==> config.mk <==
export PLATFORM = asap7
export DESIGN_NAME = pipeline_hazard_unit
export DESIGN_NICKNAME = d
export VERILOG_FILES = /design/src/rtl/pipeline_hazard_unit.sv
export SDC_FILE = /design/constraint.sdc
export NUM_CORES = 1
export LEC_CHECK = 0
export BUFFER_PORTS_ARGS = -buffer_cell BUFx2_ASAP7_75t_R
export CORE_MARGIN = 0.75
export CORE_UTILIZATION = 57
export CORNER = WC
export CTS_BUF_LIST = BUFx4_ASAP7_75t_R BUFx8_ASAP7_75t_R
export CTS_CLUSTER_DIAMETER = 30
export DETAILED_ROUTE_END_ITERATION = 10
export HOLD_SLACK_MARGIN = 12.0
export PLACE_DENSITY = 0.83
export SETUP_SLACK_MARGIN = 5.0
export SYNTH_ARGS = -nofsm -noshare
export SYNTH_HDL_FRONTEND = slang
export SYNTH_SLANG_ARGS = --single-unit
==> constraint.sdc <==
# times in ps, capacitances in fF
create_clock -name clk -period 600 [get_ports clk]
set_input_delay 90 -clock clk [delete_from_list [all_inputs] [get_ports clk]]
set_output_delay 90 -clock clk [all_outputs]
set_load 2 [all_outputs]
==> src/rtl/pipeline_hazard_unit.sv <==
// Hazard detection and operand-forwarding controller for the in-order loopyV pipeline.
// A shift-register scoreboard tracks DEPTH post-decode stages; stage 1 is EX and stage DEPTH is WB.
module pipeline_hazard_unit #(
  parameter int DEPTH            = 3,
  parameter int LOAD_READY_STAGE = 2,
  parameter int REG_ADDR_W       = 5,
  parameter int CNT_W            = 16,
  localparam int SEL_W           = $clog2(DEPTH + 1)
) (
  input  logic                  clk,
  input  logic                  rst,
  input  logic                  deValid,
  input  logic [REG_ADDR_W-1:0] deRs1Addr,
  input  logic                  deRs1Used,
  input  logic [REG_ADDR_W-1:0] deRs2Addr,
  input  logic                  deRs2Used,
  input  logic [REG_ADDR_W-1:0] deRdAddr,
  input  logic                  deRdWriteEn,
  input  logic                  deIsLoad,
  input  logic                  flush,
  output logic                  stall,
  output logic [SEL_W-1:0]      fwdSelA,
  output logic [SEL_W-1:0]      fwdSelB,
  output logic [DEPTH-1:0]      stageValid,
  output logic [CNT_W-1:0]      stallCount
);

  typedef struct packed {
    logic             haz;
    logic [SEL_W-1:0] sel;
  } lookup_t;

  // Bit/element i of each vector describes stage i+1.
  logic [DEPTH-1:0]                 r_valid;
  logic [DEPTH-1:0]                 r_we;
  logic [DEPTH-1:0]                 r_load;
  logic [DEPTH-1:0][REG_ADDR_W-1:0] r_rd;
  logic [CNT_W-1:0]                 r_stall_cnt;

  lookup_t w_look_a;
  lookup_t w_look_b;
  logic    w_stall;
  logic    w_accept;

  // Nearest matching producer wins; a load that has not yet reached its ready stage hazards the operand.
  function automatic lookup_t operand_lookup(
    input logic [REG_ADDR_W-1:0]            rs,
    input logic                             used,
    input logic                             de_valid,
    input logic [DEPTH-1:0]                 valid,
    input logic [DEPTH-1:0]                 we,
    input logic [DEPTH-1:0]                 load,
    input logic [DEPTH-1:0][REG_ADDR_W-1:0] rd
  );
    lookup_t res;
    logic    found;
    res   = '0;
    found = 1'b0;
    for (int i = 0; i < DEPTH; i++) begin
      if (!found && de_valid && used && (rs != '0) && valid[i] && we[i] && (rd[i] == rs)) begin
        found = 1'b1;
        if (load[i] && ((i + 1) < LOAD_READY_STAGE)) begin
          res.haz = 1'b1;
          res.sel = '0;
        end else begin
          res.haz = 1'b0;
          res.sel = SEL_W'(i + 1);
        end
      end else begin
        found = found;
      end
    end
    return res;
  endfunction

  // Forwarding selects and stall are combinational from the scoreboard and decode inputs.
  always_comb begin
    w_look_a = operand_lookup(deRs1Addr, deRs1Used, deValid, r_valid, r_we, r_load, r_rd);
    w_look_b = operand_lookup(deRs2Addr, deRs2Used, deValid, r_valid, r_we, r_load, r_rd);
    if (flush) begin
      w_stall = 1'b0;
    end else begin
      w_stall = w_look_a.haz | w_look_b.haz;
    end
    w_accept = deValid & ~w_stall & ~flush;
  end

  // Scoreboard shift: no enable, a stalled or flushed decode slot enters EX as an all-zero bubble.
  always_ff @(posedge clk) begin
    if (rst) begin
      r_valid <= '0;
      r_we    <= '0;
      r_load  <= '0;
      r_rd    <= '0;
    end else begin
      r_valid <= {r_valid[DEPTH-2:0], w_accept};
      r_we    <= {r_we[DEPTH-2:0], w_accept & deRdWriteEn};
      r_load  <= {r_load[DEPTH-2:0], w_accept & deIsLoad};
      r_rd    <= {r_rd[DEPTH-2:0], (w_accept ? deRdAddr : {REG_ADDR_W{1'b0}})};
    end
  end

  // Saturating count of stall cycles.
  always_ff @(posedge clk) begin
    if (rst) begin
      r_stall_cnt <= '0;
    end else if (w_stall && (r_stall_cnt != {CNT_W{1'b1}})) begin
      r_stall_cnt <= r_stall_cnt + CNT_W'(1);
    end else begin
      r_stall_cnt <= r_stall_cnt;
    end
  end

  assign stall      = w_stall;
  assign fwdSelA    = w_look_a.sel;
  assign fwdSelB    = w_look_b.sel;
  assign stageValid = r_valid;
  assign stallCount = r_stall_cnt;

endmodule

Word level (Yosys, flattened, before mapping)
Cells that the tools add are included.

operators by class
  $add $sub $neg = 1
  multipliers = 0
  div/mod/pow operators = 0
  $lt $le $gt $ge = 0
  equality and inequality tests = 7
  shift operators = 0
  mux-type cells = 12
  bitwise gates (word level) = 8
  reduce and logical (&&, ||, !) cells = 42

operators by type and width
  operator               count
  $logic_and 1x1->1      35
  $eq 5x5->1             6
  $mux 3                 7
  $add 16x1->16 const B  1
  $ne 16x16->1 const B   1
  $reduce_bool 5->1      2
  $mux 1                 5
  $and 1x1->1            4
  $logic_not 1->1        4
  $not 1->1              3
  $reduce_or 2->1        1
  $or 1x1->1             1

storage, ports and cells
  register bits after elaboration = 38
  bits in latches = 0
  bits in writable memories = 0
  ROM bits = 0
  input bits = 23
  output and inout port bits = 24
  word-level logic and storage cells = 77
  memories = 0

Longest topological paths before layout
Gate-level depths: netlist (run 1).

  word-level depth = 29
  depth in mapped cells = 7
  gate-level depth less buffers = 6

Worst setup path after synthesis (run 1)
OpenSTA, ideal clock, no wires.

  path type = flip-flop to flip-flop
  from = register r_stall_cnt[4] (netlist: stallCount[4])
  to = register r_stall_cnt[11] (netlist: stallCount[11])
  setup time = 7.9 ps
  arrival time = 463.7 ps
  data required time = 592.1 ps
  path slack = 128.4 ps
  stages on the path, launching flop included = 8
  buffers on the path = 1
  period minus slack after synthesis = 471.6 ps
  path through = DFFHQNx1 OR5x1 OR3x1 OR3x2 AND5x1 AO21x1 OA211x2 BUFx6f

between the ends
  cells in the longest elaborated chain, start to end = 2
  elaborated cells on any way between the ends = 3
  classes of those cells = 1 x add/sub; 1 x eq/ne; 1 x reduce/logical

ends and longest elaborated chain
  element                                                line  text
  start: declaration                                     38    logic [CNT_W-1:0] r_stall_cnt;
  start signal: assignment                               108   r_stall_cnt <= r_stall_cnt + CNT_W'(1);
  start signal: assignment                               110   r_stall_cnt <= r_stall_cnt;
  branches (longest 2 deep; another with $add 16x1->16)  -

Parallel ways; which one is timed is not known.
A chain may end at the register's enable or synchronous reset.

Final worst setup path (run 1)
  from = register r_rd[0] in the netlist's numbering
  to = output stall

between the ends
  cells in the longest elaborated chain, start to end = 21
  elaborated cells on any way between the ends = 44
  classes of those cells = 2 x eq/ne; 11 x mux; 1 x bitwise; 30 x reduce/logical

ends and longest elaborated chain
  element                         line  text
  start: declaration              37    logic [DEPTH-1:0][REG_ADDR_W-1:0] r_rd;
  start signal: assignment        99    r_rd <= {r_rd[DEPTH-2:0], (w_accept ? deRdAddr : {REG_ADDR_W{1'b0}})};
  $eq 5x5->1                      60    if (!found && de_valid && used && (rs != '0) && valid[i] && we[i] && (rd[i] == rs)) begin
  $logic_and 1x1->1               60
  $mux 1                          60
  $logic_not 1->1                 60
  $logic_and 1x1->1 (6 in a row)  60
  $mux 1                          60
  $logic_not 1->1                 60
  $logic_and 1x1->1 (6 in a row)  60
  $mux 3                          60
  $or 1x1->1 *                    83    w_stall = w_look_a.haz | w_look_b.haz;
  $mux 1 *                        80    if (flush) begin
  end: declaration                21    output logic stall,

Every way passes the cells marked *; elsewhere a longest branch is shown, timed or not.

==> impl_summary.log, run 1 <==
INFO  metric die_height = 8.78 µm
INFO  metric cts.sink_count = 38
INFO  metric netlist_top_cells_area = DFFHQNx1_ASAP7_75t_R (37%), XNOR2x2_ASAP7_75t_R (13%), NOR2x1_ASAP7_75t_R (6.4%), AND2x2_ASAP7_75t_R (4.1%), INVx1_ASAP7_75t_R (3.8%)
INFO  metric grt_max_degree = 21
INFO  metric cts_hold_buffers = 0
INFO  metric fmax = 1730 MHz
INFO  metric post-route-util = 0.699
INFO  metric vias_per_cell = ~6.4
INFO  metric p_sw_frac = 0.234
INFO  metric floorplan.io_pins = 47
INFO  metric drtIter0Drc = between 40 and 50
INFO  metric yosys-top-cells-count = DFFHQNx1_ASAP7_75t_R (38), INVx1_ASAP7_75t_R (26), XNOR2x2_ASAP7_75t_R (24), NOR2x1_ASAP7_75t_R (22), AND2x2_ASAP7_75t_R (14)
INFO  metric setup.reg_to_reg.worst_slack = 112 ps
INFO  metric core_area = around 50 µm²
INFO  metric initial_utilization = 0.594
INFO  metric layout.cells.non_filler = ~320
INFO  metric global_route.usage.total = 0.0865
INFO  metric grt_pass1_vias = between 1500 and 2000
INFO  metric dieArea = between 70 and 80 µm²
INFO  metric htree_num_levels = 2
INFO  metric worst_ep_arrival = 489 ps
INFO  metric hp-class = in -> reg
INFO  metric yosys_most_used_dff = DFFHQNx1_ASAP7_75t_R
INFO  metric clock_tree.buffer_depth = 2
INFO  metric syn-num-nets = between 200 and 250
INFO  metric worst_r2r_startpoint = r_rd[1]
INFO  metric critPathBufInv = 1
INFO  metric outcome = finished, final reports clean
INFO  metric grt_pass1_wl = around 840 µm
INFO  metric layout_cell_share_with_drive_strength_beyond_1 = 0.446
INFO  metric slew_violations = 0
INFO  metric grt.overflow.total = 0
INFO  metric place.port_buffers = 46
INFO  metric tightestPinTransition = about 170 ps
INFO  metric ys.warnings.count = 1
INFO  metric num-nets-final = ~290
INFO  metric dp_cells = approximately 310
INFO  metric synth_most_common_cell = DFFHQNx1_ASAP7_75t_R
INFO  metric worst_path_largest_cell_delay = around 100 ps
INFO  metric max_cap_viol_count = 0
INFO  metric async_flop_share = 0
INFO  metric cell_internal_pwr = between 0.08 and 0.09 mW
INFO  metric netlist.top_cell.by_area = DFFHQNx1_ASAP7_75t_R
INFO  metric clk-insertion-delay-late = 80 ps
INFO  metric synth-seq-cells = 38
INFO  metric dp_hpwl = 410 µm
INFO  metric setup_total_negative_slack = 0 ps
INFO  metric critPathSlowestCell = DFFHQNx1_ASAP7_75t_R
INFO  metric remaining_design_rule_violation_count = 0
INFO  metric timing_hold_violations_final = 0
INFO  metric post_route_clock_period_utilization = 0.964
INFO  metric number_of_gates_on_the_worst_path_with_buffers_counted = 6
INFO  metric area_delta_synth_final = 17.6%
INFO  metric crit_start_category = flop
INFO  metric setup.worst_path.end = stall
INFO  metric cts_root_buf = BUFx4_ASAP7_75t_R
INFO  metric post_synth_instance_area = 30.2 µm²
INFO  metric required = approximately 500 ps
INFO  metric finalCriticalPeriod = approximately 580 ps
INFO  metric gp_routability_congestion = ~0.55
INFO  metric syn_area_per_cell = approximately 0.14 µm²
INFO  metric buffers_inserted_during_post_cts_setup_optimization = 0
INFO  metric die_w = approximately 8.8 µm
INFO  metric route.vias.total = approximately 2100
INFO  metric worst_r2r_path_depth = 6
INFO  metric setup_viol = 0
INFO  metric crit_type = reg -> out
INFO  metric worstSetupEndpointType = output port
INFO  metric worst_slew_margin_rel = 0.465
INFO  metric clkTransAtPathRegs = roughly 35 ps
INFO  metric num_antenna_cells = 0
INFO  metric num_rows = 26
INFO  metric grt_setup_unrepaired = false
INFO  metric critical_path.cell_chain = XNOR2x2, OR4x2, OR4x1, AND2x2, NOR2x1, BUFx2
INFO  metric power.sequential.fraction = 0.556
INFO  metric share_comb_of_total_power = 0.107
INFO  metric path_max_fanout = 5
INFO  metric post_synth_inst_count = 220
INFO  metric drt_pass1_iterations = 2
INFO  metric critical-path-top-delay-family = simple AND/OR/NAND/NOR gates
INFO  metric power.total = about 0.11 mW
INFO  metric setup_crit_start = r_rd[0]
INFO  metric pwr_density_cell = a little over 3000 nW/µm²
INFO  metric rr_endpoint = stallCount[1]
INFO  metric proportion_of_netlist_area_held_by_the_largest_area_contributor = 0.367
INFO  metric max-vdd-ir-drop = between 1000 and 1500 µV
INFO  metric wl = 520 µm
INFO  metric drtAntennaViolNets = 0
INFO  metric yosysSeqAreaShare = 0.367
INFO  metric fin_skew = about 4.6 ps
INFO  metric pwr-share-clk = 0.337
INFO  metric static-leakage-power = ~440 nW
INFO  metric switching_power = between 0.02 and 0.03 mW
INFO  metric route.detailed.wl_per_inst = ~1.6 µm
INFO  metric post_cts_resized = 0
INFO  metric clock_tree_from_tritoncts = done
INFO  metric cts-buffers-inserted = 5
INFO  metric ys_types = 33
metrics by stage:
step,worst slack (ps),hold slack (ps),area [µm²]
global route,7.16,32.2,35.5
global placement,101,78.0,34.4
finish,21.5,36.6,35.5
CTS,7.64,35.9,35.3
floorplan,128,77.2,30.2
detailed placement,96.3,78.8,34.4
routing by layer:
| metal | GRT usage | vias to the layer above | share of wire | wire length (µm) |
|---|---|---|---|---|
| M1 | - | 848 | - | - |
| M2 | 0.198 | 1110 | 0.43 | 223 |
| M3 | 0.161 | 88 | 0.46 | 241 |
| M4 | 0.0344 | 30 | 0.073 | 38 |
| M5 | 0.0287 | 0 | 0.035 | 18 |
| M6 | 0 | 0 | 0 | 0 |
| M7 | 0 | - | 0 | 0 |
cells in the final DEF (no fill, tap or decap), types with 3 or more instances in the layout:
cell type and count:
BUFx4_ASAP7_75t_R 5, NAND2x1_ASAP7_75t_R 4, AND2x2_ASAP7_75t_R 14, BUFx2_ASAP7_75t_R 49
DFFHQNx1_ASAP7_75t_R 38, AND4x1_ASAP7_75t_R 4, NAND3x1_ASAP7_75t_R 3, OA21x2_ASAP7_75t_R 3
NOR3x1_ASAP7_75t_R 3, AND3x1_ASAP7_75t_R 12, OR2x2_ASAP7_75t_R 4, OR5x1_ASAP7_75t_R 3
OA211x2_ASAP7_75t_R 7, XOR2x2_ASAP7_75t_R 6, OAI21x1_ASAP7_75t_R 6, OR4x1_ASAP7_75t_R 5
INVx1_ASAP7_75t_R 26, NOR2x1_ASAP7_75t_R 22, AO21x1_ASAP7_75t_R 4, OR3x1_ASAP7_75t_R 7
AOI211x1_ASAP7_75t_R 3, XNOR2x2_ASAP7_75t_R 24
registers in the layout, indices dropped and copies added, names as in the netlist:
register    flops
stallCount     16
r_rd           15
r_we            3
stageValid      3
r_load          1
cell type report:
cell class	count	area (µm²)
Clock inverter	2	0.146
Fill cell	288	15.3
Inverter	26	1.14
Timing Repair Buffer	49	3.57
Sequential cell	38	11.1
Tap cell	52	1.52
Clock buffer	6	0.685
Multi-Input combinational cell	150	17.4
worst min path at each step:
| stage | startpoint | end | depth (start not counted) |
|---|---|---|---|
| after global placement | r_we[1] | r_we[2] | 1 |
| after global routing | deRdAddr[2] | r_rd[2] | 2 |
| final | deRdAddr[4] | r_rd[4] | 2 |
| after floorplan | r_we[1] | r_we[2] | 1 |
| after detailed placement | r_we[1] | r_we[2] | 1 |
| after CTS | deRdWriteEn | r_we[0] | 2 |
power by group through the flow:
stage / Clock, mW / Sequential (mW) / Combinational (mW)
after floorplan: 0 / 0.0627 / 0.00772
after global placement: 0 / 0.0629 / 0.0113
after detailed placement: 0 / 0.0629 / 0.0114
after CTS: 0.0369 / 0.0605 / 0.0115
after global routing: 0.0392 / 0.0605 / 0.0122
final: 0.0367 / 0.0605 / 0.0117
logic make-up after synthesis:
family	Yosys count	share of synthesized area
AND/OR/NAND/NOR	89	0.287
flip-flops	38	0.367
buffers and inverters	32	0.0580
AO/OA/AOI/OAI	31	0.128
XOR/XNOR	30	0.159
Power figures use the tool's default switching activity.
==> run 2: changes to the inputs <==
Settings changed: BUFFER_PORTS_ARGS -buffer_cell BUFx2_ASAP7_75t_R to unset, CORE_MARGIN 0.75 to 1, CORE_UTILIZATION 57 to 65, DONT_BUFFER_PORTS set to 1, PLACE_DENSITY 0.83 to 0.84.
==> run 2 against run 1 <==
Net effect:
- fmax grew 2.1%
- non-clock buffer count shrank 41
- wire length grew 5.0%
- clock-buffer cell count shrank 1
- sequential share of layout area grew 3.1 points
- die area grew 0.87%
- critical path type unchanged
- highest routed layer unchanged
==> impl_summary.log, run 2 (same netlist as run 1, synthesis figures left out) <==
INFO  metric tightestPinTransition = 151 ps
INFO  metric finalInstanceArea = 32.3 µm²
INFO  metric static-leakage-power = 365 nW
INFO  metric vias_per_cell = 7.06
INFO  metric finalCriticalPeriod = between 500 and 600 ps
INFO  metric dp_hpwl = approximately 440 µm
INFO  metric clock_tree_from_tritoncts = done
INFO  metric grt_pass1_wl = slightly below 900 µm
INFO  metric fin_skew = between 5 and 6 ps
INFO  metric share_comb_of_total_power = 0.083
INFO  metric power.total = just over 0.1 mW
INFO  metric crit_start_category = flop
INFO  metric clock_tree.buffer_depth = 2
INFO  metric max_cap_viol_count = 0
INFO  metric num_antenna_cells = 0
INFO  metric setup_total_negative_slack = 0 ps
INFO  metric initial_utilization = 0.690
INFO  metric setup_viol = 0
INFO  metric crit_type = reg -> out
INFO  metric place.port_buffers = 0
INFO  metric commonest_cells_after_routing_fill_and_taps_aside = DFFHQNx1_ASAP7_75t_R (38), INVx1_ASAP7_75t_R (26), XNOR2x2_ASAP7_75t_R (24)
INFO  metric route.detailed.wl_per_inst = about 2.0 µm
INFO  metric core_area = approximately 44 µm²
INFO  metric p_sw_frac = 0.239
INFO  metric hp-class = in -> reg
INFO  metric power.sequential.fraction = 0.585
INFO  metric num-nets-final = 252
INFO  metric placed_area = 31.0 µm²
INFO  metric htree_num_levels = 2
INFO  metric clk-insertion-delay-late = 82 ps
INFO  metric path_max_fanout = 5
INFO  metric critical_path.cell_chain = XNOR2x2, OR4x2, OR4x1, AND2x2, NOR2x1
INFO  metric worst_path_largest_cell_delay = about 110 ps
INFO  metric gp_routability_congestion = approximately 0.52
INFO  metric global_route.usage.total = 0.0924
INFO  metric drtIter0Drc = 75
INFO  metric critPathSlowestCell = DFFHQNx1_ASAP7_75t_R
INFO  metric route.vias.total = roughly 2000
INFO  metric clkTransAtPathRegs = 37 ps
INFO  metric die_height = just under 9 µm
INFO  metric layout_cell_share_with_drive_strength_beyond_1 = 0.348
INFO  metric buffers_inserted_during_post_cts_setup_optimization = 0
INFO  metric floorplan.io_pins = 47
INFO  metric grt_max_degree = 18
INFO  metric drtAntennaViolNets = 0
INFO  metric fmax = roughly 1800 MHz
INFO  metric outcome = finished, final reports clean
INFO  metric worstSetupEndpointType = output port
INFO  metric die_w = 8.81 µm
INFO  metric wl = 546 µm
INFO  metric worst_slew_margin_rel = 0.528
INFO  metric slew_violations = 0
INFO  metric max-vdd-ir-drop = 819 µV
INFO  metric grt_pass1_vias = ~1900
INFO  metric cts_root_buf = BUFx4_ASAP7_75t_R
INFO  metric cts-buffers-inserted = 5
INFO  metric dieArea = approximately 78 µm²
INFO  metric cell_internal_pwr = 0.0783 mW
INFO  metric flip_flop_count_of_the_largest_register_all_copies_and_words_added = 16
INFO  metric timing_hold_violations_final = 0
INFO  metric grt.overflow.total = 0
INFO  metric remaining_design_rule_violation_count = 0
INFO  metric required = 510 ps
INFO  metric drt_pass1_iterations = 4
INFO  metric num_rows = 24
INFO  metric pwr-share-clk = 0.332
INFO  metric layout_commonest_cell = DFFHQNx1_ASAP7_75t_R
INFO  metric grt_setup_unrepaired = false
INFO  metric timing.hold.ws = between 15 and 20 ps
INFO  metric worst_ep_arrival = roughly 480 ps
INFO  metric pwr_density_cell = 3200 nW/µm²
INFO  metric area_delta_synth_final = 7.05%
INFO  metric cts.sink_count = 38
INFO  metric post_route_clock_period_utilization = 0.945
INFO  metric switching_power = 0.0247 mW
run 2: cell types whose count changed in the layout (fill, tap and decap cells not counted), sizes merged:
cell	previous run	this run
BUF	55	13
INV	28	29
run 2: power by group through the flow:
stage	clock network [mW]	registers, mW	logic, mW
final	0.0343	0.0604	0.00856
after CTS	0.0346	0.0604	0.00850
after floorplan	0	0.0627	0.00772
after global routing	0.0363	0.0604	0.00883
after detailed placement	0	0.0629	0.00719
after global placement	0	0.0628	0.00705
run 2: final cells by class:
| type | count | area, µm² |
|---|---|---|
| multi-input combinational | 150 | 17.4 |
| fill | 203 | 11.4 |
| sequential | 38 | 11.1 |
| tap | 48 | 1.40 |
| inverter | 26 | 1.14 |
| timing repair buffer | 8 | 0.583 |
| clock buffer | 5 | 0.510 |
| clock inverter | 3 | 0.248 |
run 2: worst paths after layout:
path,start,end,slack [ps],cells past startpoint
worst min register to register,r_we[1],r_we[2],79,1
worst max register to register,r_rd[3],stallCount[13],107,6
worst min-delay path,rst,stallCount[0],16,2
worst max-delay path,r_rd[3],stall,33,5
run 2: stage by stage:
step | utilization | worst slack [ps] | cells
finish | 0.739 | 33.2 | 278
CTS | 0.739 | 31.7 | 278
detailed placement | 0.708 | 114 | 262
floorplan | - | 128 | 220
global placement | 0.708 | 124 | 262
global route | 0.739 | 17.1 | 278
run 2: metal layers:
| layer | wire [µm] | global-route usage | up-vias |
|---|---|---|---|
| M6 | 0 | 0 | 0 |
| M2 | 188 | 0.195 | 1015 |
| M3 | 250 | 0.173 | 151 |
| M1 | - | - | 766 |
| M5 | 29 | 0.0367 | 0 |
| M4 | 78 | 0.0484 | 31 |
| M7 | 0 | 0 | - |
run 2: worst max-delay path, delay by kind of cell (launching register included):
| kind | cells | cell delay [ps] |
|---|---|---|
| xor gates and xnor gates | 1 | 69 |
| DFF | 1 | 113 |
| and+or+nand+nor | 4 | 213 |
run 2: repair_timing:
item / CTS / global route
hold endpoints to repair: 24 / 0
gates resized for setup: 0 / 0
hold buffers: 8 / 0
==> run 3: changes to the inputs <==
Settings changed: ABC_AREA set to 1.
==> run 3 against run 2 <==
Net effect:
- via count is 20% higher
- final cell count increased by 29%
- combinational power grew 37%
- power is 4.3% higher
- first-iteration DRC count decreased by 75%
- fmax fell by 0.32%
- flip-flop and latch count unchanged
- wire length increased by 20%
- critical endpoint is now fwdSelA[0]
- largest cell class unchanged
==> impl_summary.log, run 3 <==
INFO  metric hp-class = in -> reg
INFO  metric dp_hpwl = just over 500 µm
INFO  metric required = about 500 ps
INFO  metric tightestPinTransition = 284 ps
INFO  metric num_antenna_cells = 0
INFO  metric proportion_of_netlist_area_held_by_the_largest_area_contributor = 0.275
INFO  metric syn-num-nets = 327
INFO  metric pwr_density_cell = 2600 nW/µm²
INFO  metric critical_path.cell_chain = NOR2x1, NOR3x1, NAND2x1, NOR3x1, NOR2x1, INVx1, OR3x1, OAI21x1
INFO  metric switching_power = ~0.028 mW
INFO  metric remaining_design_rule_violation_count = 0
INFO  metric m2Wirelength = about 260 µm
INFO  metric power.total = 0.108 mW
INFO  metric synth-seq-cells = 38
INFO  metric drtAntennaViolNets = 0
INFO  metric grt_most_used_layer = M2
INFO  metric globalRoutem3Util = 0.149
INFO  metric worst_r2r_path_depth = 7
INFO  metric share_comb_of_total_power = 0.108
INFO  metric m4_length = between 70 and 80 µm
INFO  metric clk-insertion-delay-late = slightly above 80 ps
INFO  metric place.port_buffers = 0
INFO  metric clkTransAtPathRegs = 38 ps
INFO  metric layout_commonest_cell = NOR2x1_ASAP7_75t_R
INFO  metric grt_util_m2 = 0.200
INFO  metric post_route_clock_period_utilization = 0.948
INFO  metric ys.warnings.count = 1
INFO  metric global_route.usage.m4 = 0.0372
INFO  metric num_rows = 28
INFO  metric commonest_cells_after_routing_fill_and_taps_aside = NOR2x1_ASAP7_75t_R (39), DFFHQNx1_ASAP7_75t_R (38), INVx1_ASAP7_75t_R (35)
INFO  metric cts-buffers-inserted = 5
INFO  metric path_max_fanout = 5
INFO  metric grt.overflow.total = 0
INFO  metric setup_total_negative_slack = 0 ps
INFO  metric worst_path_largest_cell_delay = about 120 ps
INFO  metric cell_internal_pwr = between 0.07 and 0.08 mW
INFO  metric dieArea = about 97 µm²
INFO  metric floorplan.io_pins = 47
INFO  metric cts_root_buf = BUFx4_ASAP7_75t_R
INFO  metric syn_area_per_cell = around 0.13 µm²
INFO  metric critical-path-top-delay-family = simple AND/OR/NAND/NOR gates
INFO  metric outcome = finished, final reports clean
INFO  metric die_w = 9.87 µm
INFO  metric filler_cell_count = around 340
INFO  metric grt_max_degree = 31
INFO  metric crit_start_category = flop
INFO  metric grt_setup_unrepaired = false
INFO  metric wl = 653 µm
INFO  metric clock_tree_from_tritoncts = done
INFO  metric yosys_most_used_dff = DFFHQNx1_ASAP7_75t_R
INFO  metric max-vdd-ir-drop = ~1000 µV
INFO  metric drt_pass1_iterations = 3
INFO  metric netlist.top_cell.by_area = DFFHQNx1_ASAP7_75t_R
INFO  metric critPathSlowestCell = DFFHQNx1_ASAP7_75t_R
INFO  metric area_delta_synth_final = 2.79%
INFO  metric timing_hold_violations_final = 0
INFO  metric min_delay_path_depth = 2
INFO  metric critPathBufInv = 1
INFO  metric initial_utilization = 0.681
INFO  metric post_synth_inst_count = about 300
INFO  metric setup_slack_of_the_critical_path_after_layout = about 31 ps
INFO  metric num-nets-final = approximately 330
INFO  metric route.detailed.wl_per_inst = around 1.8 µm
INFO  metric worstSetupEndpointType = output port
INFO  metric cts.sink_count = 38
INFO  metric synth_most_common_cell = NOR2x1_ASAP7_75t_R
INFO  metric netlist_top_cells_area = DFFHQNx1_ASAP7_75t_R (27%), NOR2x1_ASAP7_75t_R (8.5%), XOR2x2_ASAP7_75t_R (8.4%), NAND3x1_ASAP7_75t_R (7.2%), OAI21x1_ASAP7_75t_R (6.4%)
INFO  metric worst_ep_arrival = about 480 ps
INFO  metric fin_skew = 5.02 ps
INFO  metric core_area = slightly below 60 µm²
INFO  metric number_of_gates_on_the_worst_path_with_buffers_counted = 8
INFO  metric gp_routability_congestion = approximately 0.54
INFO  metric die_height = roughly 9.9 µm
INFO  metric ys_types = 33
INFO  metric drtIter0Drc = 19
INFO  metric worst_slew_margin_rel = 0.114
INFO  metric crit_type = reg -> out
INFO  metric yosys-top-cells-count = NOR2x1_ASAP7_75t_R (39), DFFHQNx1_ASAP7_75t_R (38), INVx1_ASAP7_75t_R (35), OAI21x1_ASAP7_75t_R (22)
INFO  metric fmax = roughly 1800 MHz
INFO  metric flip_flop_count_of_the_largest_register_all_copies_and_words_added = 16
INFO  metric static-leakage-power = ~450 nW
INFO  metric power.sequential.fraction = 0.560
INFO  metric async_flop_share = 0
INFO  metric p_sw_frac = 0.262
INFO  metric m3_wirelength = ~290 µm
INFO  metric finalCriticalPeriod = 569 ps
INFO  metric pwr-share-clk = 0.331
INFO  metric route.vias.total = about 2400
INFO  metric buffers_inserted_during_post_cts_setup_optimization = 0
INFO  metric grt_pass1_wl = about 1000 µm
INFO  metric dp_worst_setup_slack = 131 ps
INFO  metric setup_viol = 0
INFO  metric global_route.usage.total = 0.0846
INFO  metric layout_cell_share_with_drive_strength_beyond_1 = 0.296
INFO  metric yosysSeqAreaShare = 0.275
INFO  metric grt_pass1_vias = approximately 2200
INFO  metric htree_num_levels = 2
INFO  metric post_synth_instance_area = between 40 and 50 µm²
INFO  metric max_cap_viol_count = 0
INFO  metric slew_violations = 0
INFO  metric vias_per_cell = around 6.6
INFO  metric clock_tree.buffer_depth = 2
[run 3: cell count changes after synthesis, moves of 6 or more]
cell	before	now
AND3x1_ASAP7_75t_R	12	6
AOI21x1_ASAP7_75t_R	1	21
INVx1_ASAP7_75t_R	26	35
NAND2x1_ASAP7_75t_R	4	19
NAND3x1_ASAP7_75t_R	3	18
NOR2x1_ASAP7_75t_R	22	39
OAI21x1_ASAP7_75t_R	6	22
XNOR2x2_ASAP7_75t_R	24	9
XOR2x2_ASAP7_75t_R	6	21
[run 3: power groups by stage]
stage / Clock (mW) / Combinational [mW] / Sequential (mW)
floorplan: 0 / 0.0123 / 0.0627
global placement: 0 / 0.00961 / 0.0629
detailed placement: 0 / 0.00974 / 0.0629
CTS: 0.0361 / 0.0117 / 0.0605
global route: 0.0374 / 0.0122 / 0.0605
finish: 0.0357 / 0.0117 / 0.0604
[run 3: kinds of logic after synthesis]
group	synth area share
AO/OA/AOI/OAI	0.150
XOR/XNOR	0.119
buffers and inverters	0.0948
flip-flops	0.275
AND/OR/NAND/NOR	0.361
[run 3: repair_timing]
action | 4_1_cts | 5_1_grt
endpoints found under the setup margin | 0 | 0
hold buffers | 8 | 0
hold endpoints to repair | 37 | 0
[run 3: worst paths after layout]
path                               startpoint       endpoint  slack, ps
worst max-delay path                  r_rd[4]     fwdSelA[0]         31
worst min-delay path                      rst  stageValid[0]         33
worst max register to register  stallCount[0]  stallCount[8]        125
worst min register to register        r_we[1]        r_we[2]         82
[run 3: final cells by class]
type,count,area (µm²),area share
clock inverter,3,0.248,0.00598
multi-input combinational,209,25.4,0.613
inverter,41,1.90,0.0458
clock buffer,5,0.510,0.0123
tap,56,1.63,0.0394
sequential,38,11.1,0.268
timing repair buffer,8,0.656,0.0158
[run 3: per-layer routing]
layer  part of all wire  vias to the layer above
M3                 0.44                      123
M1                    -                      950
M4                 0.11                       30
M7                    0                        -
M2                 0.39                     1259
M5                0.051                        0
M6                    0                        0
[run 3: worst reg2reg max path, delay by kind of cell (launching register included)]
family           cells  stage delay (ps)
flip-flops           1              114
AO/OA/AOI/OAI        2               70
AND/OR/NAND/NOR      5              273
[run 3: metrics by stage]
stage / instance area [µm²] / utilization / cells / hold WS, ps
floorplan: 40.3 / - / 304 / 81.9
global placement: 40.0 / 0.676 / 344 / 80.9
global route: 41.4 / 0.700 / 360 / 30.6
finish: 41.4 / 0.700 / 360 / 32.5
CTS: 41.4 / 0.700 / 360 / 32.1
detailed placement: 40.0 / 0.676 / 344 / 82.4
